**config.mk**
```make
export PLATFORM = asap7
export DESIGN_NAME = teknofest_prog_tx
export DESIGN_NICKNAME = d
export VERILOG_FILES = /design/src/rtl/teknofest_prog_pkg.sv /design/src/rtl/teknofest_uart_tx_byte.sv /design/src/rtl/teknofest_prog_tx.sv
export SDC_FILE = /design/constraint.sdc
export NUM_CORES = 1
export LEC_CHECK = 0
export BUFFER_PORTS_ARGS = -buffer_cell BUFx2_ASAP7_75t_R
export CORE_AREA = 1 1 15.2 15.4
export CORNER = BC
export DETAILED_ROUTE_END_ITERATION = 12
export DIE_AREA = 0 0 16.2 16.4
export GPL_TIMING_DRIVEN = 0
export PLACE_DENSITY_LB_ADDON = 0.1
export SYNTH_ARGS = -nofsm -noshare
export SYNTH_HDL_FRONTEND = slang
export SYNTH_SLANG_ARGS = --single-unit
```
**constraint.sdc**
```tcl
# times in ps, capacitances in fF
create_clock -name clk_i -period 810 [get_ports clk_i]
set_clock_uncertainty 15 [all_clocks]
set_input_delay 40.5 -clock clk_i [delete_from_list [all_inputs] [get_ports clk_i]]
set_output_delay 40.5 -clock clk_i [all_outputs]
set_load 2 [all_outputs]
```
**src/rtl/teknofest_prog_pkg.sv**
```systemverilog
// Shared constants, FSM states and baud divider for the TEKNOFEST
// programming link (transmit and receive sides).
package teknofest_prog_pkg;

   localparam int HDR_LEN = 9;
   localparam logic [8*HDR_LEN-1:0] HDR_STR = "TEKNOFEST";

   typedef enum logic [2:0] {
      S_IDLE,
      S_HEADER,
      S_LENGTH,
      S_FETCH,
      S_DATA,
      S_FINISH
   } state_e;

   function automatic int calc_div(input int clk_hz, input int baud);
      return clk_hz / baud;
   endfunction

   function automatic logic [7:0] hdr_byte(input logic [3:0] idx);
      logic [8*HDR_LEN-1:0] s;
      s = HDR_STR << {idx, 3'b000};
      return s[8*HDR_LEN-1 -: 8];
   endfunction

endpackage

```
**src/rtl/teknofest_uart_tx_byte.sv**
```systemverilog
// 8N1 byte serializer; ready rises on the last stop-bit cycle so
// consecutive bytes go out with no idle gap.
module teknofest_uart_tx_byte #(
   parameter int DIV = 868
) (
   input  logic       clk_i,
   input  logic       rst_ni,
   input  logic [7:0] byte_i,
   input  logic       valid_i,
   output logic       ready_o,
   output logic       ser_tx_o
);

   localparam int CW = (DIV > 1) ? $clog2(DIV) : 1;

   logic [CW-1:0] div_cnt;
   logic [3:0]    bit_cnt;
   logic [8:0]    shreg;
   logic          active;
   logic          tick;

   assign tick    = (div_cnt == CW'(DIV - 1));
   assign ready_o = !active || (bit_cnt == 4'd9 && tick);

   always_ff @(posedge clk_i or negedge rst_ni) begin
      if (!rst_ni) begin
         div_cnt  <= '0;
         bit_cnt  <= '0;
         shreg    <= '1;
         active   <= 1'b0;
         ser_tx_o <= 1'b1;
      end else if (valid_i && ready_o) begin
         div_cnt  <= '0;
         bit_cnt  <= '0;
         shreg    <= {1'b1, byte_i};
         active   <= 1'b1;
         ser_tx_o <= 1'b0;
      end else if (active) begin
         if (tick) begin
            div_cnt <= '0;
            if (bit_cnt == 4'd9) begin
               active <= 1'b0;
            end else begin
               // bit 8 shifts out the stop bit held in shreg[8]
               ser_tx_o <= shreg[0];
               shreg    <= {1'b1, shreg[8:1]};
               bit_cnt  <= bit_cnt + 4'd1;
            end
         end else begin
            div_cnt <= div_cnt + 1'b1;
         end
      end
   end

endmodule

```
**src/rtl/teknofest_prog_tx.sv**
```systemverilog
// TEKNOFEST boot-programming stream transmitter: header, length, words.
// Optional abort_i port enabled by TEKNO_PROG_TX_ABORT_EN.
module teknofest_prog_tx
   import teknofest_prog_pkg::*;
#(
   parameter int CPU_CLK   = 100_000_000,
   parameter int BAUD_RATE = 115200,
   parameter int ADDR_W    = 17
) (
   input  logic              clk_i,
   input  logic              rst_ni,
   input  logic              start_i,
   input  logic [31:0]       word_count_i,
   output logic              rd_en_o,
   output logic [ADDR_W-1:0] rd_addr_o,
   input  logic [31:0]       rd_data_i,
   output logic              ser_tx_o,
   output logic              busy_o,
   output logic              done_o
`ifdef TEKNO_PROG_TX_ABORT_EN
   ,
   input  logic              abort_i
`endif
);

   localparam int DIV = calc_div(CPU_CLK, BAUD_RATE);

   state_e      state_q, state_d;
   logic [3:0]  byte_idx_q, byte_idx_d;
   logic [31:0] n_q, n_d;
   logic [31:0] idx_q, idx_d;
   logic [31:0] word_q, word_d;
   logic        fetch_q, fetch_d;
   logic        abort_q, abort_d;
   logic        done_d;
   logic        tx_valid, tx_ready;
   logic [7:0]  tx_data;

   function automatic logic [7:0] msb_byte(input logic [31:0] w,
                                           input logic [1:0] i);
      logic [31:0] t;
      t = w << {i, 3'b000};
      return t[31:24];
   endfunction

   assign rd_addr_o = idx_q[ADDR_W-1:0];

   always_ff @(posedge clk_i or negedge rst_ni) begin
      if (!rst_ni) begin
         state_q    <= S_IDLE;
         byte_idx_q <= '0;
         n_q        <= '0;
         idx_q      <= '0;
         word_q     <= '0;
         fetch_q    <= 1'b0;
         abort_q    <= 1'b0;
         done_o     <= 1'b0;
         busy_o     <= 1'b0;
      end else begin
         state_q    <= state_d;
         byte_idx_q <= byte_idx_d;
         n_q        <= n_d;
         idx_q      <= idx_d;
         word_q     <= word_d;
         fetch_q    <= fetch_d;
         abort_q    <= abort_d;
         done_o     <= done_d;
         busy_o     <= (state_d != S_IDLE);
      end
   end

   always_comb begin
      state_d    = state_q;
      byte_idx_d = byte_idx_q;
      n_d        = n_q;
      idx_d      = idx_q;
      word_d     = word_q;
      fetch_d    = 1'b0;
      abort_d    = abort_q;
      done_d     = 1'b0;
      tx_valid   = 1'b0;
      tx_data    = 8'h00;
      rd_en_o    = 1'b0;
      unique case (state_q)
         S_IDLE: begin
            // a start coinciding with the done pulse is dropped
            if (start_i && !done_o) begin
               n_d        = word_count_i;
               idx_d      = '0;
               byte_idx_d = '0;
               abort_d    = 1'b0;
               state_d    = S_HEADER;
            end
         end
         S_HEADER: begin
            tx_valid = 1'b1;
            tx_data  = hdr_byte(byte_idx_q);
            if (tx_ready) begin
               if (byte_idx_q == 4'(HDR_LEN - 1)) begin
                  byte_idx_d = '0;
                  state_d    = S_LENGTH;
               end else begin
                  byte_idx_d = byte_idx_q + 4'd1;
               end
            end
         end
         S_LENGTH: begin
            tx_valid = 1'b1;
            tx_data  = msb_byte(n_q, byte_idx_q[1:0]);
            if (tx_ready) begin
               if (byte_idx_q == 4'd3) begin
                  byte_idx_d = '0;
                  state_d    = (n_q == '0) ? S_FINISH : S_FETCH;
               end else begin
                  byte_idx_d = byte_idx_q + 4'd1;
               end
            end
         end
         S_FETCH: begin
            if (!fetch_q) begin
               rd_en_o = 1'b1;
               fetch_d = 1'b1;
            end else begin
               word_d     = rd_data_i;
               byte_idx_d = '0;
               state_d    = S_DATA;
            end
         end
         S_DATA: begin
            tx_valid = 1'b1;
            tx_data  = msb_byte(word_q, byte_idx_q[1:0]);
            if (tx_ready) begin
               if (byte_idx_q == 4'd3) begin
                  byte_idx_d = '0;
                  idx_d      = idx_q + 32'd1;
                  state_d    = (idx_q + 32'd1 == n_q) ? S_FINISH : S_FETCH;
               end else begin
                  byte_idx_d = byte_idx_q + 4'd1;
               end
            end
         end
         S_FINISH: begin
            if (tx_ready) begin
               state_d = S_IDLE;
               done_d  = !abort_q;
            end
         end
         default: state_d = S_IDLE;
      endcase
`ifdef TEKNO_PROG_TX_ABORT_EN
      // drain the byte in flight through FINISH, then drop silently
      if (abort_i && state_q != S_IDLE) begin
         abort_d = 1'b1;
         done_d  = 1'b0;
         if (state_q != S_FINISH)
            state_d = S_FINISH;
      end
`endif
   end

   teknofest_uart_tx_byte #(
      .DIV (DIV)
   ) u_ser (
      .clk_i    (clk_i),
      .rst_ni   (rst_ni),
      .byte_i   (tx_data),
      .valid_i  (tx_valid),
      .ready_o  (tx_ready),
      .ser_tx_o (ser_tx_o)
   );

endmodule
```
# == Yosys cells after proc, flatten, opt, wreduce, memory -nomap -nowiden ==
# Index checks and enable logic that the tools add are counted.
# word_totals
romBits,0
out_inout_bits,21
ff_bits,131
latch_bits,0
mem_bits_rw,0
mem_count,0
# classes
add_sub_neg,4
magnitude_cmp,0
shifts,3
eq_ne,17
n_mul,0
reduce_logical,20
div,0
bitwise,0
mux,48
# ops
cell,n
$mux 32,3
$shl 71x7->72 const A,1
$pmux 32 s2,1
$shl 32x5->32,2
$mux 4,10
$mux 9,4
$mux 3,11
$add 32x1->32 const B,1
$eq 32x32->1,1
$logic_not 32->1,1
$mux 10,3
$pmux 8 s3,1
$pmux 3 s6,1
$pmux 4 s4,1
$mux 1,13
$add 10x1->10 const B,1
$eq 10x10->1 const B,1
$add 4x1->4 const B,2
$eq 4x4->1 const B,2
$ne 2x1->1 const B,4
$eq 3x2->1 const B,2
$eq 3x3->1 const B,2
$ne 2x2->1 const B,3
$reduce_bool 2->1,3
14 further kinds,18

# == Depth between registers and ports, before layout ==
# Gate-level depths: netlist of the first run.
# logic_depth
word_depth,7
mapped_depth,11
mapped_depth_nobuf,8

# == By module ==
# Synthesis of the first run repeated with hierarchy kept, for this count alone.
# unflattened
hier_cells,900
hier_area_um2,123.128
# by_module_without_submodules
mod,cells_per_inst,instances,area_each_um2
teknofest_prog_tx,764,1,103.445
teknofest_uart_tx_byte,136,1,19.683

# == Least setup slack after synthesis of the first run ==
# No wires, ideal clock.
# synth_path
path_kind,register to register
startpoint,register idx_q[8]
endpoint,register state_q[2]
period_less_slack_ps,321.1
arrival_time_ps,291.3
required_time_ps,780.2
path_stages_with_launch,11
path_slack_ps,488.9
path_cell_list,DFFASRHQNx1 OR4x1 BUFx2 OR5x1 BUFx3 AO21x1 XNOR2x2 AND5x1 AND5x1 AND4x1 AO221x2
# synth_via
elab_chain_cells,6
# synth_rtl
item,line,rtl
start: declaration,teknofest_prog_tx.sv:31,"logic [31:0] idx_q, idx_d;"
start signal: assignment,teknofest_prog_tx.sv:63,idx_q <= idx_d;
$add 32x1->32,teknofest_prog_tx.sv:136,state_d = (idx_q + 32'd1 == n_q) ? S_FINISH : S_FETCH;
$eq 32x32->1,teknofest_prog_tx.sv:136,
$mux 3,teknofest_prog_tx.sv:136,
$mux 3,teknofest_prog_tx.sv:133,if (byte_idx_q == 4'd3) begin
$mux 3,teknofest_prog_tx.sv:132,if (tx_ready) begin
$pmux 3 s6,teknofest_prog_tx.sv:84,unique case (state_q)
net state_d[2],teknofest_prog_tx.sv:28,"state_e state_q, state_d;"
end signal: assignment,teknofest_prog_tx.sv:60,state_q <= state_d;
end: declaration,teknofest_prog_tx.sv:28,
# The timed path passes the listed nets, and every way through them passes these cells.
# A chain may end at the register's enable or synchronous reset.

# == Worst setup path after layout of the first run ==
# Same ends and word-level chain as after synthesis.

==> metrics.csv, run 1 <==
stage,metric,value,unit
status,status,"finished, final reports clean",
timing,setup_viol,0,
floorplanning,chipHeight,16.4,um
floorplanning,pin_count,88,
floorplanning,start_util,0.597,
flow_run,max_cap_violations,0,
clock_network,cts_tree,built,
worst_setup_path,worst_setup_path_start_kind,flop,
logic_synthesis,synth_cells,893,
floorplanning,core-area,202,sq um
global_routing,grt_max_degree,56,
logic_synthesis,synth_area,121,sq um
place,place_hpwl,2160,um
worst_setup_path,crit_path_max_incr_delay,58,ps
place,dp_cells,1217,
power,max-vdd-ir-drop,2490,uV
route,wl,3210,um
global_routing,grt_pass1_vias,9436,
worst_setup_path,worstSetupPathType,reg2reg,
clock_network,clk_pin_slew,12,ps
clock_network,cts_setup_buffers,0,
worst_setup_path,cp.arrival,378,ps
clock_network,cts-resized-gates,0,
logic_synthesis,synth_warnings,1,
floorplanning,rows,53,
timing,period_minus_slack,347,ps
global_routing,grt_pass1_wl,4940,um
logic_synthesis,synth-seq-cells,130,
place,gp_congestion,0.612,
route,antenna_left,0,
route,route.detailed.drc,0,
route,post_drt_wl_per_cell,2.24,um
min_path,hold_class,in2async,
clock_network,h-tree-depth,4,
layout,layout_commonest_cell,BUFx2,
layout,fin_nets,1383,
route,num_vias,10700,
worst_setup_path,path_buf_inv,2,
power,total_leakage_power,0.0867,uW
layout,diodes,0,
floorplanning,die_w,16.2,um
timing,timing.final.crit_share,0.428,
worst_setup_path,required,841,ps
timing,slew_headroom,0.639,
logic_synthesis,synthFlopType,DFFASRHQNx1,
timing,max_freq,2.89,GHz
logic_synthesis,synth-seq-area-share,0.408,
place,port_buffers,87,
logic_synthesis,synth.avg_cell_area,0.135,sq um
logic_synthesis,yosys.area.top_type,DFFASRHQNx1,
timing,finalHoldViolCount,0,
route,viasPerCell,7.48,
power,p_per_area,5640,nW/um^2
layout,final_cell_mix,"334 x BUFx2, 130 x DFFASRHQNx1, 130 x TIEHIx1",
clock_network,cts_buffer_depth,2,
timing,slew_violations,0,
logic_synthesis,synth_top_area_share,0.408,
layout,fill_cells,985,
layout,drive_above_1_share,0.391,
logic_synthesis,netlist_top_cells_area,"DFFASRHQNx1 41%, AO21x1 8.1%, NOR2x1 5.1%",
route,drt_pre_antenna_iters,4,
worst_setup_path,critical-path-top-delay-family,simple AND/OR/NAND/NOR gates,
timing,rsz0062_at_grt,false,
worst_setup_path,crit_top_cell,AND5x1,
timing,tns,0,ps
worst_setup_path,endpoint_kind,flop,
clock_network,numCtsBuffers,17,
global_routing,grt_usage,0.147,
clock_network,insertion_delay,65,ps
worst_setup_path,slowest_stage,DFFASRHQNx1,
clock_network,holdBufCountCts,181,
logic_synthesis,synth.distinct_cells,36,
clock_network,cts_root_buffer,BUFx4,
layout,final_cells,1435,
layout,synthToLayoutAreaGrowth,29.0,%
timing,tightestPinTransition,115,ps
worst_setup_path,crit_chain,"OR4x1, BUFx2, OR5x1, BUFx3, AO21x1, XNOR2x2, AND5x1, AND5x1, AND4x1, AO221x2",
worst_setup_path,worst-path-max-fanout,8,
logic_synthesis,async_reset_ff_frac,1.00,
route,drt_iter0_drc,388,
clock_network,cts.sink_count,130,
global_routing,globalRouteOverflowTotal,0,
floorplanning,dieArea,266,sq um
==> tightest hold or removal path, delay by kind of cell <==
kind	cells	cell delay, ps
buf+inv	5	65
==> sequential cells by signal, indices dropped and copies added (netlist names) <==
register	cells
state_q	3
done_o	1
byte_idx_q	4
u_ser.div_cnt	10
idx_q	32
u_ser.shreg	8
u_ser.active	1
u_ser.ser_tx_o	1
fetch_q	1
busy_o	1
n_q	32
word_q	32
u_ser.bit_cnt	4
==> cells in the mapped netlist (all sizes together), types with 12 or more instances <==
master / n
AND5: 12
NAND2: 52
AO32: 22
AND3: 34
AOI21: 13
NOR2: 73
OA211: 20
INV: 81
AND2: 35
XOR2: 19
XNOR2: 24
DFFASRHQN: 130
OR2: 12
OAI21: 33
AO21: 112
OR3: 42
BUF: 72
OA21: 24
OR4: 32
AND4: 19
==> path summary, 6_finish.rpt <==
kind                                   from                to  slack (ps)  cells after the start
max                                idx_q[8]        state_q[2]         463                     10
max in group asynchronous            rst_ni    u_ser.shreg[1]         703                      5
max reg2reg                        idx_q[8]        state_q[2]         463                     10
min                                  rst_ni  u_ser.div_cnt[9]           8                      5
min reg2reg                  u_ser.shreg[6]    u_ser.shreg[6]          29                      1
min in group clk_i         word_count_i[20]           n_q[20]           9                      5
==> final cells by class <==
class,instances,area [sq um],share of cell area
Sequential cell,130,49.3,0.316
Tie cell,130,5.69,0.0365
Inverter,81,3.54,0.0227
Tap cell,106,3.09,0.0198
Buffer,72,5.60,0.0359
Timing Repair Buffer,275,20.6,0.132
Clock buffer,17,3.37,0.0216
Multi-Input combinational cell,609,62.4,0.400
Clock inverter,15,2.33,0.0150
==> through the flow <==
stage,power [uW],worst slack (ps),util,hold slack (ps),instance area [sq um]
finish,878,463,0.770,8.29,156
CTS,867,468,0.768,0.0445,155
global route,899,462,0.770,7.85,156
floorplan,521,489,-,-0.292,126
global placement,574,473,0.671,27.5,136
detailed placement,577,472,0.674,28.6,137
==> cell families (layout without fill, tap and decap cells) <==
family / count (synthesis) / after routing / synth area share
flops: 130 / 130 / 0.408
compound gates: 237 / 237 / 0.203
xor+xnor: 43 / 43 / 0.0571
other cells: 1 / 130 / 0.000362
simple gates: 329 / 329 / 0.256
buf+inv: 153 / 460 / 0.0757
==> where the power goes <==
group / switching (uW) / leakage [uW] / internal, uW / total [uW]
sequential: 69.6 / 0.0137 / 228 / 298
combinational: 136 / 0.0686 / 193 / 329
clock: 121 / 0.00438 / 130 / 251
total: 327 / 0.0867 / 552 / 878
==> routing by layer <==
metal / wire length [um] / up-vias / global-route usage / part of all wire
M1: - / 3822 / - / -
M2: 1080 / 5723 / 0.348 / 0.33
M3: 1600 / 1095 / 0.304 / 0.50
M4: 453 / 88 / 0.0360 / 0.14
M5: 81 / 0 / 0.0337 / 0.025
M6: 0 / 0 / 0 / 0
M7: 0 / - / 0 / 0
No activity file was read; power rests on OpenSTA's default activity.
==> run 2, diff against run 1 <==
--- a/config.mk
+++ b/config.mk
@@ -6,10 +6,10 @@
 export NUM_CORES = 1
 export LEC_CHECK = 0
 export BUFFER_PORTS_ARGS = -buffer_cell BUFx2_ASAP7_75t_R
-export CORE_AREA = 1 1 15.2 15.4
+export CORE_AREA = 1 1 16 16.2
 export CORNER = BC
 export DETAILED_ROUTE_END_ITERATION = 12
-export DIE_AREA = 0 0 16.2 16.4
+export DIE_AREA = 0 0 17 17.2
 export GPL_TIMING_DRIVEN = 0
 export PLACE_DENSITY_LB_ADDON = 0.1
 export SYNTH_ARGS = -nofsm -noshare
==> constraint.sdc (replaced) <==
# times in ps, capacitances in fF
create_clock -name clk_i -period 316 [get_ports clk_i]
set_clock_uncertainty 15 [all_clocks]
set_input_delay 15.8 -clock clk_i [delete_from_list [all_inputs] [get_ports clk_i]]
set_output_delay 15.8 -clock clk_i [all_outputs]
set_load 2 [all_outputs]
==> run 2 against run 1 <==
  * The flow now finishes with violations (negative setup slack)
  * Total power grew to 2.7 times the previous value
  * Global-route usage is 0.81 points lower
  * Non-clock buffer count is 155 higher
==> metrics.csv, run 2 (synthesis gave the netlist of run 1 again) <==
stage,metric,value,unit
floorplanning,die_w,17,um
worst_setup_path,crit_path_max_incr_delay,42,ps
clock_network,numCtsBuffers,17,
global_routing,grt_usage,0.139,
route,viasPerCell,7.21,
layout,diodes,0,
place,place_hpwl,2190,um
timing,finalHoldViolCount,0,
power,total_leakage_power,0.0987,uW
route,drt_pre_antenna_iters,4,
flow_run,max_cap_violations,0,
timing,max_freq,3.13,GHz
route,wl_m2,1230,um
route,drt_iter0_drc,349,
layout,reg.largest.list,"idx_q: 32 flops, n_q: 32 flops, word_q: 32 flops",
route,num_vias,11500,
route,m3_length,1840,um
layout,final_cell_mix,"455 x BUFx2, 130 x DFFASRHQNx1, 130 x TIEHIx1",
layout,synthToLayoutAreaGrowth,38.9,%
route,post_drt_wl_per_cell,2.26,um
global_routing,grt_pass1_wl,5180,um
route,route.detailed.drc,0,
layout,multi_input_area,62.7,sq um
status,failed_checks,negative setup slack,
worst_setup_path,crit_chain,"BUFx6f, OR4x2, OR3x1, OR3x2, XNOR2x2, AND4x1, AND4x1, AND4x1, AO221x2",
worst_setup_path,crit_top_cell,AND4x1,
global_routing,grt_max_degree,50,
layout,layout_commonest_cell,BUFx2,
global_routing,grt_pass1_vias,9863,
timing,rsz0062_at_grt,true,
route,antenna_left,0,
clock_network,cts_buffer_depth,2,
layout,fin_nets,1538,
floorplanning,chipHeight,17.2,um
layout,seqCellArea,49.3,sq um
layout,post-route-util,0.742,
clock_network,cts_root_buffer,BUFx4,
timing,tns,-3.93,ps
power,p_per_area,14000,nW/um^2
global_routing,globalRouteOverflowTotal,0,
timing,slew_violations,0,
worst_setup_path,slowest_stage,DFFASRHQNx1,
status,status,"finished, violations left",
place,port_buffers,87,
floorplanning,core-area,226,sq um
clock_network,cts_tree,built,
worst_setup_path,worst_setup_path_start_kind,flop,
timing,period_minus_slack,320,ps
route,wl,3610,um
timing,slew_headroom,0.617,
layout,fill_cells,1080,
clock_network,insertion_delay,66,ps
min_path,hold_class,in2reg,
timing,timing.final.crit_share,1.01,
floorplanning,dieArea,292,sq um
clock_network,clk_pin_slew,13,ps
worst_setup_path,worst-path-max-fanout,8,
timing,tightestPinTransition,123,ps
layout,final_cells,1595,
floorplanning,rows,56,
route,wl_m4,435,um
floorplanning,start_util,0.534,
worst_setup_path,endpoint_kind,flop,
floorplanning,pin_count,88,
clock_network,cts.sink_count,130,
place,dp_cells,1223,
layout,drive_above_1_share,0.459,
timing,setup_slack,-3.93,ps
place,gp_congestion,0.600,
timing,setup_viol,1,
power,max-vdd-ir-drop,5320,uV
worst_setup_path,cp.arrival,350,ps
clock_network,h-tree-depth,4,
worst_setup_path,worstSetupPathType,reg2reg,
worst_setup_path,required,346,ps
## run 2: cell types whose count changed in the layout (fill, tap and decap cells not counted), moves of 2 or more
cell,delta
BUFx12,+4
BUFx2,+121
BUFx3,+32
BUFx6f,+3
CKINVDCx5p33,-2
CKINVDCx6p67,-2
INVx3,-2
NOR2x1,-2
NOR2x2,+2
OR5x1,-2
OR5x2,+2
## run 2: area by class of cell
cell class | instances | share of cell area
Tie cell | 130 | 0.0339
Inverter | 81 | 0.0211
Clock buffer | 22 | 0.0261
Timing Repair Buffer | 434 | 0.194
Sequential cell | 130 | 0.294
Clock inverter | 9 | 0.00504
Multi-Input combinational cell | 609 | 0.374
Buffer | 68 | 0.0327
Tap cell | 112 | 0.0195
## run 2: what timing repair did
| item | in CTS | in global routing |
|---|---|---|
| setup buffers | 17 | 17 |
| setup endpoints to repair | 7 | 12 |
| pin swaps | 11 | 9 |
| resized for setup | 8 | 6 |
| hold buffers | 256 | 55 |
| endpoints found under the hold margin | 145 | 29 |
## run 2: worst max-delay path, delay by kind of cell (launching register included)
family,cells,cell delay [ps]
simple gates,6,177
flops,1,42
buf+inv,1,18
compound gates,1,21
xor+xnor,1,24
## run 2: metrics by stage
step	cell area [sq um]	setup slack (ps)	power [uW]	hold slack [ps]
after floorplan	126	2.33	1340	-25.0
after global placement	136	-16.7	1480	15.5
after detailed placement	137	-16.2	1480	12.5
after CTS	162	-7.67	2300	-16.9
after global routing	168	-5.45	2400	0.824
final	168	-3.93	2350	1.29
## run 2: worst paths after layout
| path | slack, ps | cells after the start | to | start |
|---|---|---|---|---|
| worst max-delay path | -4 | 9 | state_q[2] | idx_q[16] |
| worst min-delay path | 1 | 6 | word_q[29] | rd_data_i[29] |
| worst max register to register | -4 | 9 | state_q[2] | idx_q[16] |
| worst min register to register | 28 | 1 | u_ser.shreg[6] | u_ser.shreg[6] |
| max in group asynchronous | 162 | 7 | n_q[9] | rst_ni |
| min in group asynchronous | 2 | 5 | u_ser.div_cnt[1] | rst_ni |
## run 2: layer usage
layer | GRT usage | share of wire
M7 | 0 | 0
M6 | 0 | 0
M5 | 0.0294 | 0.029
M4 | 0.0370 | 0.12
M3 | 0.286 | 0.51
M2 | 0.330 | 0.34
## run 2: where the power goes
group,internal [uW],total (uW),switching [uW]
Sequential,585,759,173
Clock,407,692,285
Combinational,533,904,370
